File: src/rtl/riscv_pkg.sv
// Shared RISC-V opcode constants and instruction field positions used by the
// issue buffer and the downstream control unit.
package riscv_pkg;

    localparam logic [6:0] OPC_RTYPE  = 7'b0110011;
    localparam logic [6:0] OPC_ITYPE  = 7'b0010011;
    localparam logic [6:0] OPC_LOAD   = 7'b0000011;
    localparam logic [6:0] OPC_STORE  = 7'b0100011;
    localparam logic [6:0] OPC_BRANCH = 7'b1100011;
    localparam logic [6:0] OPC_JALR   = 7'b1100111;
    localparam logic [6:0] NOP_OPCODE = 7'b0000000;

    localparam int OPC_LSB = 0;
    localparam int OPC_MSB = 6;
    localparam int RD_LSB  = 7;
    localparam int RD_MSB  = 11;
    localparam int F3_LSB  = 12;
    localparam int F3_MSB  = 14;
    localparam int RS1_LSB = 15;
    localparam int RS1_MSB = 19;
    localparam int RS2_LSB = 20;
    localparam int RS2_MSB = 24;
    localparam int F7_LSB  = 25;
    localparam int F7_MSB  = 31;

    typedef enum logic [1:0] {
        ST_PAIR,
        ST_SPLIT_A,
        ST_SPLIT_B
    } issue_state_t;

    function automatic logic writes_rd(input logic [6:0] opc);
        return (opc == OPC_RTYPE) || (opc == OPC_ITYPE) || (opc == OPC_LOAD);
    endfunction

    function automatic logic reads_rs2(input logic [6:0] opc);
        return (opc == OPC_RTYPE) || (opc == OPC_STORE) || (opc == OPC_BRANCH);
    endfunction

endpackage

File: src/rtl/pair_fifo.sv
// Circular buffer of fetch pairs {pc, instrB, instrA}; flush beats push and pop,
// and a push on a full buffer is ignored.
module pair_fifo #(
    parameter int DEPTH = 2,
    parameter int WIDTH = 128
) (
    input  logic                     clk,
    input  logic                     rst_n,
    input  logic                     flush,
    input  logic                     push,
    input  logic [WIDTH-1:0]         push_data,
    input  logic                     pop,
    output logic [WIDTH-1:0]         head_data,
    output logic [$clog2(DEPTH):0]   count
);

    localparam int PTR_W = $clog2(DEPTH);
    localparam int CNT_W = PTR_W + 1;

    logic [WIDTH-1:0] mem [DEPTH];
    logic [PTR_W-1:0] wr_ptr;
    logic [PTR_W-1:0] rd_ptr;
    logic             do_push;
    logic             do_pop;

    assign do_push   = push && (count != CNT_W'(DEPTH));
    assign do_pop    = pop && (count != '0);
    assign head_data = mem[rd_ptr];

    // Pointers are exactly log2(DEPTH) bits so they wrap without extra logic.
    always_ff @(posedge clk or negedge rst_n) begin
        if (!rst_n) begin
            wr_ptr <= '0;
            rd_ptr <= '0;
            count  <= '0;
            for (int i = 0; i < DEPTH; i++) begin
                mem[i] <= '0;
            end
        end else if (flush) begin
            wr_ptr <= '0;
            rd_ptr <= '0;
            count  <= '0;
        end else begin
            if (do_push) begin
                mem[wr_ptr] <= push_data;
                wr_ptr      <= wr_ptr + 1'b1;
            end
            if (do_pop) begin
                rd_ptr <= rd_ptr + 1'b1;
            end
            if (do_push && !do_pop) begin
                count <= count + 1'b1;
            end else if (!do_push && do_pop) begin
                count <= count - 1'b1;
            end
        end
    end

endmodule

File: src/rtl/dual_issue_buffer.sv
// Pair buffer and issue stage: splits a hazardous head pair into two issue
// beats and presents masked opcode/funct fields to the control unit.
module dual_issue_buffer
    import riscv_pkg::*;
#(
    parameter int DEPTH = 2,
    parameter int XLEN  = 64
) (
    input  logic            clk,
    input  logic            rst_n,
    input  logic            mode,
    input  logic            flush,
    input  logic            fetch_valid,
    output logic            fetch_ready,
    input  logic [XLEN-1:0] fetch_pc,
    input  logic [31:0]     fetch_instrA,
    input  logic [31:0]     fetch_instrB,
    output logic            issue_valid,
    input  logic            issue_ready,
    output logic [XLEN-1:0] issue_pc,
    output logic            validA,
    output logic            validB,
    output logic [6:0]      opcodeA,
    output logic [6:0]      opcodeB,
    output logic [2:0]      funct3A,
    output logic [2:0]      funct3B,
    output logic [6:0]      funct7A,
    output logic [6:0]      funct7B,
    output logic [31:0]     instrA,
    output logic [31:0]     instrB
);

    localparam int CNT_W   = $clog2(DEPTH) + 1;
    localparam int ENTRY_W = XLEN + 64;

    logic [ENTRY_W-1:0] head_data;
    logic [CNT_W-1:0]   fifo_count;
    logic               fifo_pop;
    logic [XLEN-1:0]    head_pc;
    logic [31:0]        head_a;
    logic [31:0]        head_b;
    logic               b_pending;
    logic               b_pending_next;
    logic               hazard;
    logic               handshake;
    issue_state_t       issue_state;

    assign fetch_ready = (fifo_count != CNT_W'(DEPTH));
    assign issue_valid = (fifo_count != '0);
    assign handshake   = issue_valid && issue_ready;
    assign {head_pc, head_b, head_a} = head_data;

    pair_fifo #(
        .DEPTH (DEPTH),
        .WIDTH (ENTRY_W)
    ) u_pair_fifo (
        .clk       (clk),
        .rst_n     (rst_n),
        .flush     (flush),
        .push      (fetch_valid && fetch_ready),
        .push_data ({fetch_pc, fetch_instrB, fetch_instrA}),
        .pop       (fifo_pop),
        .head_data (head_data),
        .count     (fifo_count)
    );

    // Only the head pair is inspected; hazards across entries are not possible
    // to split here and are left to the control unit.
    always_comb begin
        logic [4:0] rd_a;
        rd_a   = head_a[RD_MSB:RD_LSB];
        hazard = 1'b0;
        if (writes_rd(head_a[OPC_MSB:OPC_LSB]) && (rd_a != 5'd0) &&
            ((head_b[RS1_MSB:RS1_LSB] == rd_a) ||
             (reads_rs2(head_b[OPC_MSB:OPC_LSB]) && (head_b[RS2_MSB:RS2_LSB] == rd_a)))) begin
            hazard = 1'b1;
        end
        if ((head_a[OPC_MSB:OPC_LSB] == OPC_BRANCH) || (head_a[OPC_MSB:OPC_LSB] == OPC_JALR)) begin
            hazard = 1'b1;
        end
    end

    always_ff @(posedge clk or negedge rst_n) begin
        if (!rst_n) begin
            b_pending <= 1'b0;
        end else begin
            b_pending <= b_pending_next;
        end
    end

    always_comb begin
        issue_state    = ST_PAIR;
        b_pending_next = b_pending;
        fifo_pop       = 1'b0;
        issue_pc       = '0;
        validA         = 1'b0;
        validB         = 1'b0;
        instrA         = '0;
        instrB         = '0;

        if (b_pending) begin
            issue_state = ST_SPLIT_B;
        end else if (hazard && !mode) begin
            issue_state = ST_SPLIT_A;
        end

        if (issue_valid) begin
            issue_pc = head_pc;
            case (issue_state)
                ST_PAIR: begin
                    validA   = 1'b1;
                    validB   = 1'b1;
                    instrA   = head_a;
                    instrB   = head_b;
                    fifo_pop = handshake;
                end
                ST_SPLIT_A: begin
                    validA = 1'b1;
                    instrA = head_a;
                    if (handshake) begin
                        b_pending_next = 1'b1;
                    end
                end
                ST_SPLIT_B: begin
                    validB   = 1'b1;
                    instrB   = head_b;
                    fifo_pop = handshake;
                    if (handshake) begin
                        b_pending_next = 1'b0;
                    end
                end
                default: begin
                    validA = 1'b0;
                end
            endcase
        end

        if (flush) begin
            b_pending_next = 1'b0;
            fifo_pop       = 1'b0;
        end
    end

    assign opcodeA = validA ? instrA[OPC_MSB:OPC_LSB] : NOP_OPCODE;
    assign opcodeB = validB ? instrB[OPC_MSB:OPC_LSB] : NOP_OPCODE;
    assign funct3A = instrA[F3_MSB:F3_LSB];
    assign funct3B = instrB[F3_MSB:F3_LSB];
    assign funct7A = instrA[F7_MSB:F7_LSB];
    assign funct7B = instrB[F7_MSB:F7_LSB];

endmodule

File: config.mk
export PLATFORM = ihp-sg13g2
export DESIGN_NAME = dual_issue_buffer
export DESIGN_NICKNAME = d
export VERILOG_FILES = /design/src/rtl/riscv_pkg.sv /design/src/rtl/pair_fifo.sv /design/src/rtl/dual_issue_buffer.sv
export SDC_FILE = /design/constraint.sdc
export NUM_CORES = 1
export LEC_CHECK = 0
export ABC_CLOCK_PERIOD_IN_PS = 4000
export BUFFER_PORTS_ARGS = -buffer_cell sg13g2_buf_4
export CORE_MARGIN = 22
export CORE_UTILIZATION = 50
export CTS_CLUSTER_DIAMETER = 200
export DETAILED_ROUTE_END_ITERATION = 10
export PLACE_DENSITY = 0.81
export SLEW_MARGIN = 0
export SYNTH_ARGS = -nofsm -noshare
export SYNTH_HDL_FRONTEND = slang
export SYNTH_SLANG_ARGS = --single-unit
File: constraint.sdc
create_clock -name clk -period 4 [get_ports clk]
set_input_delay 0.8 -clock clk [delete_from_list [all_inputs] [get_ports clk]]
set_output_delay 0.8 -clock clk [all_outputs]
set_load 0.03 [all_outputs]
==> results.toml, run 1 <==
[status]
status = "completed"

[final_layout]
antenna_cells = 0
multi_input_area_um2 = 8989
final_area_um2 = 29250
nNetsFinal = 1627
seqCellArea_um2 = 12790
drive_gt1_share_pct = 23.75
mostFrequentLayoutCell = "buf_4"
fillers = 2084
layout_common_cells = "buf_4 (299), dfrbpq_1 (261), mux2_1 (257)"
area_delta_synth_final_pct = 27.83

[worst_setup_path]
cp_data_arrival_time_ns = 2.40
endpoint_kind = "primary output"
worstPathRequired_ns = 3.20
start_kind = "flop"
crit_path_max_fanout = 8
startpoint = "u_pair_fifo.rd_ptr"
worstSetupPathType = "flop to primary output"
timing.rr.start = "u_pair_fifo.count[0]"

[floorplanning]
nWellTaps = 0
start_util_pct = 50.61
fp.dieH_um = 257.9
io-pin-count = 300
core-area_um2 = 45210
die_x_um = 257.9
fp.dieArea_um2 = 66520
row_count = 56

[detailed_routing]
avgViaCountPerCell = 6.046
totalWireLength_mm = 48.12
wl_metal2_mm = 26.06
route.detailed.drc = 0
avgRoutedWirePerCell_um = 32.10
wl_metal3_mm = 21.32
drt_first_iter_violations = 447
antenna_left = 0
vias = 9063
dr_wl_metal4_um = 742
drt_pre_antenna_iters = 4

[sta]
clock.fmax_mhz = 312.7
fin_crit_sh_pct = 79.94
finalSetupViolations = 0
fin_setup_tns_ns = 0
skew_ns = 0.009263
fin_crit_ns = 3.198
slew_headroom_pct = 79.06
hold_viol_final = 0
rsz0062_at_grt = "false"
tightest_slew_ns = 0.5252
drv_fanout = 0
slew_viol_final = 0

[synth]
synth_top_area_share_pct = 55.88
yosysSeqAreaShare_pct = 55.88
syn_avg_cell_area_um2 = 20.30
yosys_warnings = 1
ys_seq_elements = 261
synth.cell_area_um2 = 22880
synth_area_leader_cell = "dfrbpq_1"
netlist_instances = 1127
syn_nets = 1261
synth_cell_types = 32
synth_area_leaders = "dfrbpq_1 (56%), mux2_1 (20%), a21oi_1 (5.3%), nand2b_1 (2.8%), nor2b_1 (2.7%)"

[clock_tree]
cts_sinks = 261
path_clk_slew_ns = 0.03
cts_tree = "done"
numCtsBuffers = 42
cts_max_level = 3
insertion_delay_ns = 0.30
cts-resized-gates = 0
cts_setup_buffers = 0
cts_buffer_depth = 3
hold_buffers = 0
root_buffer = "buf_8"

[global_routing]
grt_first_pass_wirelength_mm = 72.34
use_metal3_pct = 14.96
grt_most_used_layer = "Metal2"
use_metal2_pct = 23.64
grtUsageTotal_pct = 9.416
grt_max_degree = 9
metal4_usage_pct = 0
overflow = 0
grt_pass1_vias = 9840
grt_antenna_before_repair = 0

[power]
cellLeakagePower_nw = 1265
p_per_area_nw_per_um2 = 310.1
ir_worst_vdd_v = 0.005605

[min_path]
hp-class = "flop to flop"
min_from = "u_pair_fifo.mem[57]"

[job]
cap_violations = 0

[placement]
io_buffer_count = 299
gp_congestion = 0.5884
dp_hpwl_mm = 38.46
placedInstanceArea_um2 = 27200
[cells in the mapped netlist, drive strengths merged]
| library cell | number |
|---|---|
| dfrbpq | 261 |
| mux2 | 257 |
| a21oi | 135 |
| buf | 121 |
| nand2 | 71 |
| nand2b | 71 |
| nor2 | 71 |
| nor2b | 67 |
| xor2 | 19 |
| o21ai | 8 |
| inv | 7 |
| nor3 | 5 |
| nor4 | 5 |
| a22oi | 4 |
| nand3b | 4 |
| or2 | 4 |
| and2 | 3 |
| nand4 | 3 |
| or3 | 3 |
| a221oi | 2 |
| and3 | 2 |
| nand3 | 2 |
| a21o | 1 |
| xnor2 | 1 |
[where the power goes]
part / switching, mW / internal (mW)
sequential: 0.293 / 4.42
combinational: 0.951 / 0.994
clock: 0.781 / 1.63
[flip-flops by register name (all words and copies together) (netlist names)]
signal / cells
b_pending: 1
u_pair_fifo.count: 2
u_pair_fifo.mem: 256
u_pair_fifo.rd_ptr: 1
u_pair_fifo.wr_ptr: 1
[kinds of logic (layout without fill, tap and decap cells)]
kind of cell    after synthesis  count (layout)  share of synthesized area (%)
simple gates                311             311                          11.57
xor+xnor                     20              20                          1.269
mux                         257             257                          20.38
buf+inv                     128             500                          4.837
flops                       261             261                          55.88
compound gates              150             150                          6.066
[final cells by class]
cell class	instances	area share, %
inverters	7	0.1303
repair buffers	443	18.42
multi-input cells	738	30.73
flip-flops and latches	261	43.71
clock buffers	50	7.009
[per-stage QoR]
stage               power [mW]  utilization [%]  instances  hold WS, ns  setup slack [ns]
floorplan                5.938                -       1127       0.2868             1.529
global placement         6.627            60.16       1449       0.3025             1.181
detailed placement       6.687            60.16       1449       0.3059             1.126
CTS                      9.110            64.69       1499       0.3144            0.7730
global route             9.384            64.69       1499       0.3232            0.5459
finish                   9.071            64.69       1499       0.3136            0.8025
[final timing paths]
kind	to	slack [ns]	cells past startpoint
min in group asynchronous	u_pair_fifo.mem[210]	0.86	2
worst max-delay path	funct7B[6]	0.80	13
worst min-delay path	u_pair_fifo.mem[57]	0.31	1
max in group asynchronous	u_pair_fifo.mem[239]	2.27	5
worst max register to register	u_pair_fifo.mem[248]	2.06	7
worst min register to register	u_pair_fifo.mem[57]	0.31	1
[critical path, cell delays in order (launching register included)]
cell	delay, ns
dfrbpq_1	0.23
buf_1	0.16
buf_1	0.14
buf_1	0.17
nor2b_1	0.06
a21oi_1	0.15
or2_1	0.15
and3_1	0.13
a221oi_1	0.07
buf_1	0.20
buf_1	0.18
buf_1	0.17
nor2_1	0.14
buf_4	0.15
[per-layer routing]
| metal | vias to the layer above | share of wire, % |
|---|---|---|
| Metal5 | - | 0 |
| Metal1 | 4744 | - |
| Metal3 | 118 | 44 |
| Metal2 | 4201 | 54 |
| Metal4 | 0 | 1.5 |
No activity file was read; power rests on OpenSTA's default activity.
==> run 2, diff against run 1 <==
ABC_AREA = 1   (was not set)
ABC_CLOCK_PERIOD_IN_PS = 3220   (was 4000)
clock period = 3.22 ns   (was 4 ns; I/O delays follow)
==> run 2 against run 1 <==
  * First-iteration DRC count increased by 47%
  * Power grew 69%
  * Clock skew fell by 0.0013 ns
  * Count of clock-buffer cells in the layout did not move
==> results.toml, run 2 <==
[final_layout]
fin_cells = 1966
regMostFlops = "u_pair_fifo.mem"
antenna_cells = 0
largest_reg_flops = 256
nNetsFinal = 2094
area_delta_synth_final_pct = 28.49
top_regs = "u_pair_fifo.mem x256, u_pair_fifo.count x2"
layout_common_cells = "nand2_1 (406), o21ai_1 (328), buf_4 (300)"
final_area_um2 = 29680
mostFrequentLayoutCell = "nand2_1"
drive_gt1_share_pct = 19.13

[detailed_routing]
avgRoutedWirePerCell_um = 26.75
totalWireLength_mm = 52.59
vias = 11496
drt_first_iter_violations = 656
drt_pre_antenna_iters = 5
route.detailed.drc = 0
antenna_left = 0
avgViaCountPerCell = 5.847

[worst_setup_path]
cp_data_arrival_time_ns = 2.29
endpoint_kind = "primary output"
start_kind = "flop"
crit_path_max_fanout = 8
worstPathRequired_ns = 2.58
worstSetupPathType = "flop to primary output"

[clock_tree]
cts_max_level = 3
numCtsBuffers = 42
path_clk_slew_ns = 0.03
hold_buffers = 0
cts_sinks = 261
root_buffer = "buf_8"
cts_buffer_depth = 3
insertion_delay_ns = 0.30
cts_tree = "done"

[synth]
syn_nets = 1687
ys.flop_type = "dfrbpq_1"
synth.cell_area_um2 = 23100
synth_area_leader_cell = "dfrbpq_1"
ys_seq_elements = 261
synth_top_area_share_pct = 55.36
yosys_warnings = 1
netlist_instances = 1553
syn_avg_cell_area_um2 = 14.87
ys_top_cells_by_count = "nand2_1 (406), o21ai_1 (328), dfrbpq_1 (261)"
synth_cell_types = 26
yosysMostFrequentCell = "nand2_1"
yosysSeqAreaShare_pct = 55.36
synth_area_leaders = "dfrbpq_1 (55%), o21ai_1 (13%), nand2_1 (13%), inv_1 (5.2%), a21oi_1 (4.0%)"

[floorplanning]
die_x_um = 258.9
io-pin-count = 300
nWellTaps = 0
start_util_pct = 50.85
fp.dieH_um = 258.9
fp.dieArea_um2 = 67040
core-area_um2 = 45420
row_count = 56

[sta]
hold_viol_final = 0
drv_fanout = 0
tightest_slew_ns = 0.3180
slew_headroom_pct = 87.32
rsz0062_at_grt = "false"
fin_crit_ns = 2.929
clock.fmax_mhz = 341.4
fin_crit_sh_pct = 90.97
slew_viol_final = 0
finalSetupViolations = 0
fin_setup_tns_ns = 0
skew_ns = 0.007925

[job]
cap_violations = 0

[power]
netSwitchingFraction_pct = 31.13
p_int_mw = 10.54
p_per_area_nw_per_um2 = 516.0
ir_worst_vdd_v = 0.007566
p_sw_mw = 4.768
clock_power_share_pct = 19.5
pwr-share-seq_pct = 45.6
comb_power_share_pct = 34.9
cellLeakagePower_nw = 1216
total_power_mw = 15.31

[min_path]
hp-class = "flop to flop"

[placement]
io_buffer_count = 299
numPlacedInstances = 1916
dp_hpwl_mm = 42.55
placedInstanceArea_um2 = 27620
gp_congestion = 0.5318

[global_routing]
grt_first_pass_wirelength_mm = 80.43
grt_pass1_vias = 11495
grt_antenna_before_repair = 0
grt_max_degree = 9
overflow = 0
grtUsageTotal_pct = 10.14

[status]
status = "completed"
==> run 2: kinds of logic (layout without fill, tap and decap cells) <==
kind of cell	after synthesis	in the layout	synth area share [%]
muxes	3	3	0.2357
and+or+nand+nor	492	492	16.12
buffers and inverters	357	770	10.76
DFF	261	261	55.36
AOI/OAI and AO/OA	431	431	16.95
xor gates and xnor gates	9	9	0.5656
==> run 2: power by group through the flow <==
stage | Clock (mW) | Sequential, mW | Combinational (mW)
floorplan | 0 | 6.82 | 3.37
global placement | 0 | 6.97 | 5.19
detailed placement | 0 | 7.00 | 5.32
CTS | 3.01 | 6.98 | 5.37
global route | 3.12 | 7.09 | 5.82
finish | 2.99 | 6.98 | 5.34
==> run 2: cell type report <==
type / count / area, µm²
Multi-Input combinational cell: 935 / 7824
Timing Repair Buffer: 497 / 5790
Inverter: 223 / 1227
Clock buffer: 50 / 2050
Sequential cell: 261 / 12790
Fill cell: 2238 / 15740
==> run 2: path summary, 6_finish.rpt <==
check | cells past startpoint | end | startpoint | slack [ns]
min reg2reg | 2 | u_pair_fifo.mem[99] | u_pair_fifo.mem[99] | 0.29
min in group asynchronous | 1 | u_pair_fifo.mem[80] | rst_n | 0.57
max reg2reg | 18 | u_pair_fifo.count[1] | u_pair_fifo.rd_ptr | 1.36
max in group asynchronous | 5 | u_pair_fifo.mem[0] | rst_n | 1.76
min | 2 | u_pair_fifo.mem[99] | u_pair_fifo.mem[99] | 0.29
max | 18 | instrB[1] | u_pair_fifo.rd_ptr | 0.29
==> run 2: per-stage QoR <==
step	hold WS, ns	utilization (%)	setup WS (ns)
5_1_grt	0.3004	65.34	0.05988
2_1_floorplan	0.2657	-	0.9884
3_5_place_dp	0.2806	60.82	0.5966
3_3_place_gp	0.2765	60.82	0.6349
6_report	0.2862	65.34	0.2907
4_1_cts	0.2891	65.34	0.2081
==> run 2: timing repair <==
| action | in CTS | in global routing |
|---|---|---|
| hold endpoints to repair | 0 | 0 |
| setup buffers | 0 | 0 |
| setup endpoints to repair | 0 | 4 |
| resized for setup | 0 | 1 |
==> run 2: per-layer routing <==
metal   vias to the layer above  wire length, µm  global-route usage (%)  share of wire (%)
Metal5                        -                0                       0                  0
Metal2                     5342            29710                   27.34                 57
Metal4                        0             2027                  0.4009                3.9
Metal3                      275            20850                   14.30                 40
Metal1                     5879                -                       -                  -
==> run 2: worst max-delay path, cell delays in order (launching register included) <==
cell      delay [ns]
dfrbpq_1        0.20
buf_1           0.15
buf_1           0.23
nand2_1         0.09
nand2_1         0.08
nand2_1         0.06
nor2_1          0.08
nand2_1         0.06
nor2_1          0.07
nand2_1         0.08
nand2_1         0.08
nand2_2         0.06
nand2_2         0.05
nand2_2         0.08
nand2_1         0.06
buf_2           0.16
buf_1           0.17
nor2b_1         0.09
buf_4           0.11
==> run 3, diff against run 2 <==
ABC_AREA = not set   (was 1)
GPL_ROUTABILITY_DRIVEN = 0   (was not set)
HOLD_SLACK_MARGIN = 0.15   (was not set)
==> run 3 against run 2 <==
  * Cell area decreased by 1.2%
  * Global-route usage is 0.66 points lower
  * Sequential power down 16%
  * Non-clock buffer count shrank 44
  * Die area shrank 0.77%
  * Worst setup slack gained 0.037 ns
  * Combinational power down 54%
  * Clock power is essentially flat
  * Largest cell class unchanged
  * Power decreased by 26%
  * Critical path type unchanged
  * First-iteration DRC count decreased by 36%
  * Cell count fell by 23%
==> results.toml, run 3 (same netlist as run 1, synthesis figures left out) <==
[final_layout]
seqCellArea_um2 = 12790
antenna_cells = 0
area_delta_synth_final_pct = 28.19
final_area_um2 = 29330
largest_reg_flops = 256
fin_cells = 1509
multi_input_area_um2 = 8989
finish.utilization_pct = 64.87
drive_gt1_share_pct = 23.92
fillers = 2060
layout_common_cells = "buf_4 (299), dfrbpq_1 (261), mux2_1 (257)"
top_regs = "u_pair_fifo.mem x256, u_pair_fifo.count x2"
regMostFlops = "u_pair_fifo.mem"
mostFrequentLayoutCell = "buf_4"
nNetsFinal = 1637

[floorplanning]
start_util_pct = 50.61
nWellTaps = 0
core-area_um2 = 45210
row_count = 56
fp.dieArea_um2 = 66520
io-pin-count = 300
die_x_um = 257.9
fp.dieH_um = 257.9

[clock_tree]
cts_max_level = 3
hold_buffers = 0
cts_sinks = 261
insertion_delay_ns = 0.30
numCtsBuffers = 42
cts_tree = "done"
path_clk_slew_ns = 0.03
root_buffer = "buf_8"
cts-resized-gates = 0
cts_setup_buffers = 0
cts_buffer_depth = 3

[worst_setup_path]
cp_common_cell = "buf_1"
crit_path_max_incr_delay_ns = 0.25
endpoint_kind = "primary output"
crit_path_max_fanout = 8
cp_data_arrival_time_ns = 2.25
r2r_setup_slack_ns = 1.35
worstPathCellList = "buf_1 > buf_2 > buf_1 > a21oi_1 > or2_1 > and3_1 > a221oi_1 > buf_1 > buf_1 > nor2_1 > buf_4"
worstPathRequired_ns = 2.58
worstSetupPathType = "flop to primary output"
start_kind = "flop"
slowest_stage = "buf_1"

[detailed_routing]
avgViaCountPerCell = 6.036
totalWireLength_mm = 48.44
drt_pre_antenna_iters = 4
antenna_left = 0
vias = 9108
drt_first_iter_violations = 417
route.detailed.drc = 0
avgRoutedWirePerCell_um = 32.10

[sta]
slew_headroom_pct = 80.73
tightest_slew_ns = 0.4831
drv_fanout = 0
fin_crit_sh_pct = 89.83
finalSetupViolations = 0
fin_crit_ns = 2.893
skew_ns = 0.005343
fin_setup_tns_ns = 0
clock.fmax_mhz = 345.7
hold_viol_final = 0
rsz0062_at_grt = "false"
slew_viol_final = 0

[global_routing]
overflow = 0
grt_max_degree = 9
grt_antenna_before_repair = 0
grt_pass1_vias = 9867
grtUsageTotal_pct = 9.481
grt_first_pass_wirelength_mm = 72.91

[power]
cellLeakagePower_nw = 1262
comb_power_share_pct = 21.5
total_power_mw = 11.29
clock_power_share_pct = 26.5
netSwitchingFraction_pct = 22.41
p_int_mw = 8.756
pwr-share-seq_pct = 52.0
p_sw_mw = 2.529
ir_worst_vdd_v = 0.003989
p_per_area_nw_per_um2 = 384.8

[placement]
io_buffer_count = 299
numPlacedInstances = 1459
dp_hpwl_mm = 38.80
placedInstanceArea_um2 = 27280

[min_path]
hp-class = "flop to flop"

[job]
cap_violations = 0

[status]
status = "completed"
-- run 3: cell count changes in the layout (fill, tap and decap cells not counted), moves of 6 or more --
cell | previous run | this run
buf_1 | 194 | 148
a21oi_1 | 102 | 134
nand2_1 | 406 | 71
mux2_1 | 3 | 257
o21ai_1 | 328 | 8
nand2_2 | 17 | 0
xnor2_1 | 7 | 1
nor2_1 | 34 | 71
xor2_1 | 2 | 19
inv_1 | 222 | 7
nand2b_1 | 6 | 70
nor2b_1 | 10 | 67
-- run 3: final timing paths --
| path | from | endpoint | depth (start not counted) |
|---|---|---|---|
| worst max-delay path | u_pair_fifo.rd_ptr | funct7B[5] | 11 |
| worst min-delay path | u_pair_fifo.mem[145] | u_pair_fifo.mem[145] | 1 |
| worst max register to register | u_pair_fifo.rd_ptr | u_pair_fifo.rd_ptr | 10 |
| worst min register to register | u_pair_fifo.mem[145] | u_pair_fifo.mem[145] | 1 |
| max in group asynchronous | rst_n | u_pair_fifo.mem[171] | 5 |
| min in group asynchronous | rst_n | u_pair_fifo.mem[87] | 1 |
-- run 3: per-stage QoR --
step | setup WS [ns] | hold WS (ns)
2_1_floorplan | 1.061 | 0.2868
4_1_cts | 0.3222 | 0.3157
6_report | 0.3275 | 0.3131
3_3_place_gp | 0.7656 | 0.3034
3_5_place_dp | 0.6856 | 0.3085
5_1_grt | 0.1264 | 0.3198
-- run 3: cell type report --
class                           instances  share of cell area, %
Clock buffer                           50                  6.990
Multi-Input combinational cell        738                  30.64
Sequential cell                       261                  43.59
Timing Repair Buffer                  453                  18.64
Inverter                                7                 0.1299
-- run 3: worst max-delay path: cells and delay by family, from the launching register on --
family / cells / cell delay (ns)
buffers and inverters: 6 / 1.05
AND/OR/NAND/NOR: 3 / 0.38
flip-flops: 1 / 0.21
AO/OA/AOI/OAI: 2 / 0.30
-- run 3: power by group through the flow --
stage | logic, mW | clock network, mW | registers [mW]
6_report | 2.43 | 3.00 | 5.86
3_3_place_gp | 2.37 | 0 | 5.86
2_1_floorplan | 1.64 | 0 | 5.73
4_1_cts | 2.44 | 3.01 | 5.87
5_1_grt | 2.62 | 3.13 | 5.93
3_5_place_dp | 2.43 | 0 | 5.89
-- run 3: layer usage --
| metal | share of wire (%) | wire length (µm) | up-vias | global-route usage, % |
|---|---|---|---|---|
| Metal1 | - | - | 4755 | - |
| Metal2 | 54 | 25990 | 4213 | 23.84 |
| Metal3 | 45 | 21570 | 138 | 14.99 |
| Metal4 | 1.8 | 856 | 2 | 0.04638 |
| Metal5 | 0.019 | 9 | - | 0 |
